`src/rtl/demux2_pkg.sv`:
```
// Shared definitions for the four-phase handshake blocks: FSM state encoding
// and the names of the four protocol phases.
package demux2_pkg;

  typedef enum logic [1:0] {
    IDLE = 2'b00,
    REQ  = 2'b01,
    ACK  = 2'b10
  } state_t;

  // Four-phase return-to-zero sequence as seen on any single channel.
  typedef enum logic [1:0] {
    PH_REQ_RISE = 2'b00,
    PH_ACK_RISE = 2'b01,
    PH_REQ_FALL = 2'b10,
    PH_ACK_FALL = 2'b11
  } phase_t;

endpackage

```
`src/rtl/demux2_sync2.sv`:
```
// Two-flop synchronizer for a single-bit level; both flops clear on reset.
// Used by demux2 only when DEMUX2_INSYNC_EN is defined.
module sync2 (
  input  logic clk,
  input  logic rst,
  input  logic d,
  output logic q
);

  logic meta;

  // NOTE: sequential state uses non-blocking assignments so every flop
  // samples the pre-edge value of its source, independent of statement order.
  always_ff @(posedge clk or posedge rst) begin
    if (rst) begin
      meta <= 1'b0;
      q    <= 1'b0;
    end else begin
      meta <= d;
      q    <= meta;
    end
  end

endmodule

```
`src/rtl/demux2.sv`:
```
// Four-phase bundled-data demultiplexer: one token from the input channel is
// steered to output 0 or 1 by the control channel. Optional: DEMUX2_INSYNC_EN.
module demux2
  import demux2_pkg::*;
#(
  parameter int N = 1
) (
  input  logic         clk,
  input  logic         rst,
  input  logic         r_i,
  output logic         a_i,
  input  logic [N-1:0] d_i,
  input  logic         rctl_i,
  input  logic         dctl_i,
  output logic         actl_i,
  output logic         r0_o,
  input  logic         a0_o,
  output logic [N-1:0] d0_o,
  output logic         r1_o,
  input  logic         a1_o,
  output logic [N-1:0] d1_o
);

  logic r_s, rctl_s, a0_s, a1_s;

`ifdef DEMUX2_INSYNC_EN
  // Handshake levels only; d_i/dctl_i stay bundled with their request.
  sync2 u_sync_r    (.clk(clk), .rst(rst), .d(r_i),    .q(r_s));
  sync2 u_sync_rctl (.clk(clk), .rst(rst), .d(rctl_i), .q(rctl_s));
  sync2 u_sync_a0   (.clk(clk), .rst(rst), .d(a0_o),   .q(a0_s));
  sync2 u_sync_a1   (.clk(clk), .rst(rst), .d(a1_o),   .q(a1_s));
`else
  assign r_s    = r_i;
  assign rctl_s = rctl_i;
  assign a0_s   = a0_o;
  assign a1_s   = a1_o;
`endif

  state_t       state_q, state_d;
  logic         req_q, req_d;
  logic         ack_q, ack_d;
  logic         sel_q, sel_d;
  logic [N-1:0] data_q, data_d;
  logic         ax;

  // Acknowledge from the side the current token was routed to.
  assign ax = sel_q ? a1_s : a0_s;

  // NOTE: the data register is a plain flop bank, so it can take the reset
  // value alongside the control state.
  always_ff @(posedge clk or posedge rst) begin
    if (rst) begin
      state_q <= IDLE;
      req_q   <= 1'b0;
      ack_q   <= 1'b0;
      sel_q   <= 1'b0;
      data_q  <= '0;
    end else begin
      state_q <= state_d;
      req_q   <= req_d;
      ack_q   <= ack_d;
      sel_q   <= sel_d;
      data_q  <= data_d;
    end
  end

  // NOTE: every output of this block is given a default first, so no path
  // leaves a variable unassigned and no latch is inferred.
  always_comb begin
    state_d = state_q;
    req_d   = req_q;
    ack_d   = ack_q;
    sel_d   = sel_q;
    data_d  = data_q;
    unique case (state_q)
      IDLE: begin
        req_d = 1'b0;
        ack_d = 1'b0;
        if (r_s && rctl_s) begin
          data_d  = d_i;
          sel_d   = dctl_i;
          req_d   = 1'b1;
          state_d = REQ;
        end
      end
      REQ: begin
        if (ax) begin
          req_d   = 1'b0;
          ack_d   = 1'b1;
          state_d = ACK;
        end
      end
      ACK: begin
        if (!r_s && !rctl_s && !ax) begin
          ack_d   = 1'b0;
          state_d = IDLE;
        end
      end
      default: begin
        req_d   = 1'b0;
        ack_d   = 1'b0;
        state_d = IDLE;
      end
    endcase
  end

  assign a_i    = ack_q;
  assign actl_i = ack_q;
  assign r0_o   = req_q & ~sel_q;
  assign r1_o   = req_q &  sel_q;
  assign d0_o   = data_q;
  assign d1_o   = data_q;

endmodule

```
`config.mk`:
```
export PLATFORM = ihp-sg13g2
export DESIGN_NAME = demux2
export DESIGN_NICKNAME = d
export VERILOG_FILES = /design/src/rtl/demux2_pkg.sv /design/src/rtl/demux2_sync2.sv /design/src/rtl/demux2.sv
export SDC_FILE = /design/constraint.sdc
export NUM_CORES = 1
export LEC_CHECK = 0
export BUFFER_PORTS_ARGS = -buffer_cell sg13g2_buf_4
export CAP_MARGIN = 15
export CORE_AREA = 35 35 98 101
export CTS_BUF_LIST = sg13g2_buf_4 sg13g2_buf_8
export CTS_CLUSTER_SIZE = 5
export DETAILED_ROUTE_END_ITERATION = 10
export DIE_AREA = 0 0 133 136
export GPL_ROUTABILITY_DRIVEN = 0
export PLACE_DENSITY = 0.3
export SYNTH_ARGS = -nofsm -noshare
export SYNTH_HDL_FRONTEND = slang
export SYNTH_SLANG_ARGS = --single-unit
```
`constraint.sdc`:
```
create_clock -name clk -period 0.85 [get_ports clk]
set_input_delay 0.085 -clock clk [delete_from_list [all_inputs] [get_ports clk]]
set_output_delay 0.085 -clock clk [all_outputs]
set_load 0.005 [all_outputs]
```
==> flow_summary_export.csv, run 1 <==
group,metric,value,unit
status,status,"completed",
critical_path,startpoint_type,"flip-flop",
critical_path,reg2reg_to,"state_q[0]$_DFFE_PP0P_",
finish,nets,56,
placed_design,port_buffers,13,
floorplanning,die-area,18100,sq um
clocking,clockBufferDepth,2,
global_routing,grt_pass1_vias,285,
sta,post-route-worst-setup-slack,109,ps
synthesis,syn_avg_cell_area,17.7,sq um
flow_run,cap_violations,0,
routing,drt_iter0_drc,0,
critical_path,critical_path_buf_inv_count,0,
clocking,htreeDepth,1,
power,max-vdd-ir-drop,3.55,mV
finish,fillers,283,
routing,vias,249,
sta,period_minus_slack,741,ps
clocking,worstSkewPairLatency,160,ps
global_routing,grt_start_max_net_pins,7,
floorplanning,tap_cells,0,
critical_path,cp.arrival,780,ps
finish,antenna_cells,0,
synthesis,synth_area,568,sq um
critical_path,r2r_setup_slack,110,ps
clocking,cts_tree,"done",
global_routing,grt.overflow.total,0,
clocking,clkTransAtPathRegs,30,ps
synthesis,synth_top_area_cell,"dfrbpq_1",
critical_path,r2r_start,"sel_q$_DFFE_PP0P_",
power,leakagePower,0.191,uW
sta,setup_viol,0,
finish,syn_to_final_growth,38.3,%
clocking,holdBufCountCts,0,
critical_path,critPathTopFamily,"multiplexers",
floorplanning,ioPinCount,14,
clocking,numCtsBuffers,3,
synthesis,synth.distinct_cells,15,
routing,post-route-drc-count,0,
synthesis,synthCells,32,
power,powerDensity,1490,nW/um^2
clocking,ctsResizeCount,0,
critical_path,path_cells,"mux2_2 > mux2_1 > nor2_2",
floorplanning,die_h,136,um
critical_path,crit_fanout,5,
sta,rsz0062_at_grt,"no",
floorplanning,row_count,16,
floorplanning,start_util,14.9,%
global_routing,grt_pass1_wl,2.04,mm
clocking,cts_root_buffer,"buf_4",
routing,wl_per_cell,31.0,um
sta,timing.slew.headroom,92.4,%
sta,fmax,1350,MHz
floorplanning,core_area,3800,sq um
sta,worst_pin_slew,190,ps
sta,fin_hold_ws,119,ps
critical_path,endpoint_kind,"flip-flop",
critical_path,crit_type,"reg -> reg",
clocking,post_cts.repair.setup_buffers,0,
critical_path,setup.worst_path.end,"state_q[0]$_DFFE_PP0P_",
synthesis,ys_seq_elements,6,
critical_path,rr_worst_depth,3,
placed_design,dpl.hpwl,1.26,mm
critical_path,worstPathRequired,890,ps
synthesis,ys_top_cells_by_area,"dfrbpq_1 52%, mux2_2 7.0%, mux2_1 6.4%, o21ai_1 6.4%, nand2_1 5.1%",
sta,skew,1.70,ps
clocking,clkSinkCount,6,
synthesis,syn_nets,40,
routing,via_per_inst,5.41,
critical_path,critPathMaxStageDelay,230,ps
global_routing,globalRouteTotalUtil,1.16,%
sta,drv_fanout,0,
sta,final.setup.tns,0,ps
critical_path,cp.depth,3,
critical_path,startpoint,"sel_q$_DFFE_PP0P_",
sta,finalCritPeriodShare,87.1,%
floorplanning,die_w,133,um
routing,wl,1.43,mm
routing,postRouteAntennaNets,0,
sta,finalMaxSlewViolations,0,
placed_design,dp_slack,106,ps
synthesis,synth.top_cell.area_share,51.8,%
min_path,min_from,"d_i",
global_routing,antenna_found_initial,0,
synthesis,ys_warn_count,1,
critical_path,cp_slowest_cell,"mux2_2",
finish,final_layout_size_suffix_gt1_share,45.7,%
synthesis,seq_area_frac_synth,51.8,%
min_path,hold_class,"in -> reg",
routing,dr.pass1.iters,1,
sta,hold_viol,0,
sequential cells by signal, indices dropped and copies added (netlist names):
register,cells
state_q,2
a_i,1
d0_o,1
req_q,1
sel_q,1
cells in the mapped netlist:
master and instances:
nor2b_1 2, dfrbpq_1 6, mux2_1 2, nor2_2 1, inv_1 1, o21ai_1 4, nor2_1 1, and2_1 3
buf_1 2, a22oi_1 1, mux2_2 2, nor2b_2 1, or2_1 1, nand2_1 4, nor3_2 1
worst reg2reg max path, stage by stage (launching register included):
cell and delay (ps):
dfrbpq_1 220, mux2_2 230, mux2_1 140, nor2_2 40
cells in the final DEF (no fill, tap or decap):
master	count
nand2_1	4
mux2_2	2
or2_1	1
dfrbpq_1	6
o21ai_1	4
nor3_2	1
inv_1	1
and2_1	3
buf_4	16
mux2_1	2
nor2b_1	2
a22oi_1	1
nor2_2	1
nor2_1	1
nor2b_2	1
layout make-up:
type	count	area [sq um]	share of cell area (%)
repair buffers	13	189	24.0
flip-flops and latches	6	294	37.4
inverters	1	5.44	0.693
clock buffers	3	43.5	5.54
multi-input cells	23	254	32.3
logic make-up (layout without fill, tap and decap cells):
family | count (synthesis) | after routing | synth area share, %
multiplexers | 4 | 4 | 13.4
AND/OR/NAND/NOR | 14 | 14 | 23.0
flip-flops | 6 | 6 | 51.8
buffers and inverters | 3 | 17 | 3.51
AO/OA/AOI/OAI | 5 | 5 | 8.30
stage by stage:
| stage | util, % | instances | instance area [sq um] | power, uW |
|---|---|---|---|---|
| detailed placement | 19.5 | 43 | 742 | 998 |
| global route | 20.7 | 46 | 786 | 1250 |
| finish | 20.7 | 46 | 786 | 1170 |
| floorplan | - | 32 | 568 | 799 |
| CTS | 20.7 | 46 | 786 | 1200 |
| global placement | 19.5 | 43 | 742 | 1000 |
routing by layer:
metal | wire length, um | track usage (%) | vias up
Metal2 | 747 | 2.66 | 109
Metal1 | - | - | 140
Metal4 | 0 | 0 | 0
Metal5 | 0 | 0 | -
Metal3 | 681 | 2.05 | 0
report_power, final:
| group | internal [uW] | switching, uW |
|---|---|---|
| Combinational | 231 | 120 |
| Clock | 129 | 71.0 |
| Sequential | 547 | 74.1 |
| Total | 907 | 265 |
worst min path at each step:
stage / endpoint / slack (ps) / cells after the start
after floorplan: d0_o$_DFFE_PP0P_ / 210 / 1
after global placement: d0_o$_DFFE_PP0P_ / 280 / 2
after CTS: d0_o$_DFFE_PP0P_ / 120 / 2
after global routing: d0_o$_DFFE_PP0P_ / 120 / 2
final: d0_o$_DFFE_PP0P_ / 120 / 2
after detailed placement: d0_o$_DFFE_PP0P_ / 290 / 2
Power figures use the tool's default switching activity.
==> run 2, diff against run 1 <==
--- a/config.mk
+++ b/config.mk
@@ -5,14 +5,16 @@
 export SDC_FILE = /design/constraint.sdc
 export NUM_CORES = 1
 export LEC_CHECK = 0
+export ABC_AREA = 1
 export BUFFER_PORTS_ARGS = -buffer_cell sg13g2_buf_4
 export CAP_MARGIN = 15
-export CORE_AREA = 35 35 98 101
+export CORE_AREA = 20 20 83 86
 export CTS_BUF_LIST = sg13g2_buf_4 sg13g2_buf_8
 export CTS_CLUSTER_SIZE = 5
 export DETAILED_ROUTE_END_ITERATION = 10
-export DIE_AREA = 0 0 133 136
+export DIE_AREA = 0 0 103 106
 export GPL_ROUTABILITY_DRIVEN = 0
+export MAX_ROUTING_LAYER = Metal4
 export PLACE_DENSITY = 0.3
 export SYNTH_ARGS = -nofsm -noshare
 export SYNTH_HDL_FRONTEND = slang
==> flow_summary_export.csv, run 2 <==
group,metric,value,unit
power,powerDensity,1490,nW/um^2
synthesis,seq_area_frac_synth,53.8,%
floorplanning,start_util,14.5,%
routing,wl_per_cell,20.6,um
clocking,cts_tree,"done",
synthesis,synth-xor-area-share,0,%
critical_path,cp_slowest_cell,"dfrbpq_1",
finish,syn_to_final_growth,42.5,%
critical_path,worstPathRequired,890,ps
critical_path,critPathMaxStageDelay,220,ps
sta,drv_fanout,0,
clocking,ctsResizeCount,0,
synthesis,synthFlopType,"dfrbpq_1",
synthesis,synth_compound_area_share,3.32,%
critical_path,path_cells,"inv_1 > nand2_1 > nand3_1 > nand2b_1 > nand2_1 > nand2_1",
min_path,min_path_cells,3,
clocking,clkTransAtPathRegs,30,ps
sta,hold_viol,0,
global_routing,grt_pass1_vias,305,
synthesis,synth_comb_area_leader,"simple AND/OR/NAND/NOR gates",
synthesis,yosysMostFrequentCell,"nand2_1",
global_routing,grt_pass1_wl,1.85,mm
sta,skew,0.480,ps
synthesis,ys_top_cells_by_area,"dfrbpq_1 54%, nand2_1 16%, nand3_1 5.0%, inv_1 4.0%, inv_4 4.0%",
synthesis,ys_warn_count,1,
placed_design,post_dp_cell_area,728,sq um
sta,final.setup.tns,0,ps
floorplanning,tap_cells,0,
critical_path,endpoint_kind,"flip-flop",
floorplanning,die-area,10900,sq um
floorplanning,core_area,3770,sq um
routing,dr.pass1.iters,2,
synthesis,muxShareOfSynthArea,0,%
clocking,htreeDepth,1,
finish,top_register,"state_q",
power,max-vdd-ir-drop,28.6,mV
placed_design,dp_slack,94.0,ps
synthesis,syn_nets,46,
clocking,worstSkewPairLatency,160,ps
status,status,"completed",
routing,postRouteAntennaNets,0,
placed_design,port_buffers,13,
global_routing,grt_start_max_net_pins,7,
finish,final_layout_size_suffix_gt1_share,35.2,%
sta,setup_viol,0,
floorplanning,row_count,16,
sta,rsz0062_at_grt,"no",
sta,period_minus_slack,743,ps
synthesis,ys_seq_elements,6,
routing,via_per_inst,5.06,
finish,antenna_cells,0,
finish,design_area,778,sq um
clocking,clkSinkCount,6,
routing,post-route-drc-count,0,
sta,finalCritPeriodShare,87.4,%
floorplanning,die_w,103,um
global_routing,globalRouteTotalUtil,2.37,%
flow_run,cap_violations,0,
critical_path,rr_worst_depth,6,
routing,drt_iter0_drc,11,
critical_path,startpoint_type,"flip-flop",
global_routing,grt.overflow.total,0,
synthesis,synth.top_cell.area_share,53.8,%
synthesis,synth.distinct_cells,13,
floorplanning,ioPinCount,14,
synthesis,synth_top_area_cell,"dfrbpq_1",
finish,layout_commonest_cell,"buf_4",
sta,finalMaxSlewViolations,0,
sta,timing.slew.headroom,93.3,%
critical_path,crit_type,"reg -> reg",
synthesis,synthCells,38,
synthesis,yosys.area_share.simple,32.2,%
finish,nets,64,
global_routing,antenna_found_initial,0,
sta,post-route-worst-setup-slack,107,ps
clocking,clockBufferDepth,2,
synthesis,synth_area,546,sq um
clocking,numCtsBuffers,3,
clocking,cts_root_buffer,"buf_4",
critical_path,crit_top_cell,"nand2_1",
sta,fmax,1350,MHz
critical_path,cp.arrival,780,ps
synthesis,syn_avg_cell_area,14.4,sq um
sta,worst_pin_slew,168,ps
routing,vias,273,
synthesis,synthTopCellsByCount,"12 x nand2_1, 6 x dfrbpq_1, 4 x inv_1",
power,leakagePower,0.191,uW
finish,largest_reg_flops,2,
min_path,hold_class,"in -> reg",
floorplanning,die_h,106,um
finish,layout_common_cells,"16 x buf_4, 12 x nand2_1, 6 x dfrbpq_1",
critical_path,crit_fanout,4,
routing,wl,1.11,mm
-- run 2: cell count changes in the layout (fill, tap and decap cells not counted), moves of 2 or more --
| cell | change |
|---|---|
| and2_1 | -3 |
| buf_1 | +2 |
| inv_1 | +3 |
| inv_4 | +2 |
| mux2_1 | -2 |
| mux2_2 | -2 |
| nand2_1 | +8 |
| nand3_1 | +3 |
| nor2_1 | +2 |
| o21ai_1 | -3 |
-- run 2: final timing paths --
check	endpoint	slack [ps]	from
setup reg to reg	req_q$_DFFE_PP0P_	110	sel_q$_DFFE_PP0P_
max in group asynchronous	state_q[0]$_DFFE_PP0P_	570	rst
min in group asynchronous	sel_q$_DFFE_PP0P_	260	rst
hold / removal	d0_o$_DFFE_PP0P_	100	d_i
hold reg to reg	a_i$_DFFE_PP0P_	300	a_i$_DFFE_PP0P_
setup / recovery	req_q$_DFFE_PP0P_	110	sel_q$_DFFE_PP0P_
-- run 2: power breakdown --
| group | switching [uW] | total [uW] | internal [uW] |
|---|---|---|---|
| Combinational | 139 | 338 | 198 |
| Sequential | 71.1 | 625 | 554 |
| Clock | 65.5 | 194 | 128 |
| Total | 276 | 1160 | 881 |
-- run 2: final cells by class --
type                       count  area, sq um
clock buffer                   3         43.5
inverter                       6         43.5
fill                         273         3000
timing repair buffer          15          203
multi-input combinational     24          194
sequential                     6          294
-- run 2: metal layers --
metal	vias to the layer above	wire length [um]	track usage, %
Metal1	152	-	-
Metal2	121	450	4.14
Metal3	0	664	2.80
Metal4	0	0	0
Metal5	-	0	-
-- run 2: what timing repair did --
item,4_1_cts,5_1_grt
endpoints found under the hold margin,0,0
endpoints found under the setup margin,0,1
setup buffers,0,1
hold buffers,0,0
-- run 2: kinds of logic after synthesis --
group	count (synthesis)
simple gates	22
buf+inv	8
flops	6
compound gates	2
-- run 2: worst max-delay path, delay by kind of cell, from the launching register on --
| kind | cells | cell delay, ps |
|---|---|---|
| buf+inv | 1 | 60 |
| flops | 1 | 220 |
| simple gates | 5 | 360 |
-- run 2: metrics by stage --
step                      hold WS, ps  instances  util, %  total power (uW)
after detailed placement          264         50     19.3               971
after CTS                        97.2         53     20.4              1170
after floorplan                   195         38        -               781
after global routing              121         54     20.6              1230
after global placement            265         50     19.3               983
final                            99.0         54     20.6              1160
==> run 3, diff against run 2 <==
--- a/config.mk
+++ b/config.mk
@@ -5,7 +5,6 @@
 export SDC_FILE = /design/constraint.sdc
 export NUM_CORES = 1
 export LEC_CHECK = 0
-export ABC_AREA = 1
 export BUFFER_PORTS_ARGS = -buffer_cell sg13g2_buf_4
 export CAP_MARGIN = 15
 export CORE_AREA = 20 20 83 86
==> flow_summary_export.csv, run 3 (synthesized netlist as in run 1, its figures left out) <==
group,metric,value,unit
status,status,"completed",
routing,wl_per_cell,26.3,um
clocking,cts_tree,"done",
sta,post-route-worst-setup-slack,85.7,ps
sta,skew,0.236,ps
finish,nets,56,
power,leakagePower,0.192,uW
critical_path,critPathMaxStageDelay,210,ps
critical_path,r2r_start,"state_q[1]$_DFFE_PP0P_",
sta,finalMaxSlewViolations,0,
clocking,htreeDepth,1,
clocking,holdBufCountCts,0,
floorplanning,die_h,106,um
sta,finalCritPeriodShare,89.9,%
routing,via_per_inst,5.48,
clocking,numCtsBuffers,3,
clocking,clkSinkCount,6,
finish,design_area,786,sq um
floorplanning,row_count,16,
clocking,post_cts.repair.setup_buffers,0,
clocking,worstSkewPairLatency,160,ps
finish,final_layout_size_suffix_gt1_share,45.7,%
placed_design,dp_slack,96.1,ps
floorplanning,start_util,15.0,%
finish,multi_input_area,254,sq um
critical_path,r2r_setup_slack,90,ps
min_path,hold_class,"in -> reg",
critical_path,endpoint_kind,"flip-flop",
routing,drt_iter0_drc,32,
routing,dr.pass1.iters,2,
sta,rsz0062_at_grt,"no",
sta,worst_pin_slew,182,ps
critical_path,cp.arrival,810,ps
clocking,cts_root_buffer,"buf_4",
finish,top_register,"state_q",
sta,drv_fanout,0,
critical_path,startpoint,"state_q[1]$_DFFE_PP0P_",
clocking,clockBufferDepth,2,
finish,fillers,268,
routing,wl,1.21,mm
finish,layout_common_cells,"16 x buf_4, 6 x dfrbpq_1, 4 x o21ai_1, 4 x nand2_1, 3 x and2_1",
floorplanning,ioPinCount,14,
global_routing,grt.overflow.total,0,
finish,antenna_cells,0,
critical_path,reg2reg_to,"sel_q$_DFFE_PP0P_",
placed_design,port_buffers,13,
min_path,min_path_cells,2,
critical_path,crit_fanout,4,
global_routing,antenna_found_initial,0,
finish,instances_no_fill,46,
sta,final.setup.tns,0,ps
finish,syn_to_final_growth,38.3,%
critical_path,worstPathRequired,890,ps
sta,fmax,1310,MHz
floorplanning,core_area,3770,sq um
placed_design,post_dp_cell_area,742,sq um
sta,setup_viol,0,
routing,post-route-drc-count,0,
critical_path,critical_path_buf_inv_count,0,
floorplanning,tap_cells,0,
global_routing,grt_pass1_wl,1.91,mm
critical_path,startpoint_type,"flip-flop",
sta,hold_viol,0,
critical_path,cp_slowest_cell,"dfrbpq_1",
floorplanning,die_w,103,um
sta,period_minus_slack,764,ps
critical_path,crit_type,"reg -> reg",
routing,postRouteAntennaNets,0,
routing,vias,252,
finish,layout_commonest_cell,"buf_4",
finish,largest_reg_flops,2,
critical_path,setup.worst_path.end,"sel_q$_DFFE_PP0P_",
clocking,ctsResizeCount,0,
critical_path,critPathTopFamily,"simple AND/OR/NAND/NOR gates",
critical_path,rr_worst_depth,3,
clocking,clkTransAtPathRegs,30,ps
flow_run,cap_violations,0,
global_routing,grt_pass1_vias,281,
sta,timing.slew.headroom,92.7,%
global_routing,grt_start_max_net_pins,7,
floorplanning,die-area,10900,sq um
placed_design,place_inst,43,
power,max-vdd-ir-drop,6.50,mV
critical_path,cp.depth,3,
placed_design,dpl.hpwl,1.03,mm
finish,final-seq-area,294,sq um
critical_path,path_cells,"nor2_1 > and2_1 > mux2_2",
power,powerDensity,1490,nW/um^2
global_routing,globalRouteTotalUtil,2.61,%
-- run 3: cell count changes in the layout (fill, tap and decap cells not counted), moves of 2 or more --
cell | previous run | this run
nor2_1 | 3 | 1
mux2_1 | 0 | 2
nand2_1 | 12 | 4
buf_1 | 2 | 0
nand3_1 | 3 | 0
inv_1 | 4 | 1
inv_4 | 2 | 0
mux2_2 | 0 | 2
o21ai_1 | 1 | 4
and2_1 | 0 | 3
-- run 3: worst min-delay path by stage --
stage | endpoint | slack (ps) | startpoint
2_1_floorplan | d0_o$_DFFE_PP0P_ | 210 | d_i
3_3_place_gp | d0_o$_DFFE_PP0P_ | 280 | d_i
3_5_place_dp | d0_o$_DFFE_PP0P_ | 280 | d_i
4_1_cts | d0_o$_DFFE_PP0P_ | 110 | d_i
5_1_grt | d0_o$_DFFE_PP0P_ | 120 | d_i
6_report | d0_o$_DFFE_PP0P_ | 120 | d_i
-- run 3: power by group --
group | switching [uW] | internal [uW] | total (uW)
clock network | 69.8 | 129 | 199
registers | 71.9 | 547 | 619
logic | 121 | 231 | 352
total | 262 | 907 | 1170
-- run 3: layer usage --
layer   share of wire, %  routed length (um)  track usage [%]  vias to the layer above
Metal1                 -                   -                -                      142
Metal5                 0                   0                -                        -
Metal3                51                 622             3.59                        0
Metal2                49                 587             3.86                      110
Metal4                 0                   0                0                        0
-- run 3: layout make-up --
| cell class | instances | area share [%] |
|---|---|---|
| repair buffers | 13 | 24.0 |
| clock buffers | 3 | 5.54 |
| inverters | 1 | 0.693 |
| multi-input cells | 23 | 32.3 |
| flip-flops and latches | 6 | 37.4 |
-- run 3: metrics by stage --
| stage | power (uW) | hold slack, ps | util (%) |
|---|---|---|---|
| floorplan | 799 | 214 | - |
| global placement | 985 | 281 | 19.7 |
| detailed placement | 979 | 280 | 19.7 |
| CTS | 1180 | 111 | 20.8 |
| global route | 1250 | 116 | 20.8 |
| finish | 1170 | 115 | 20.8 |
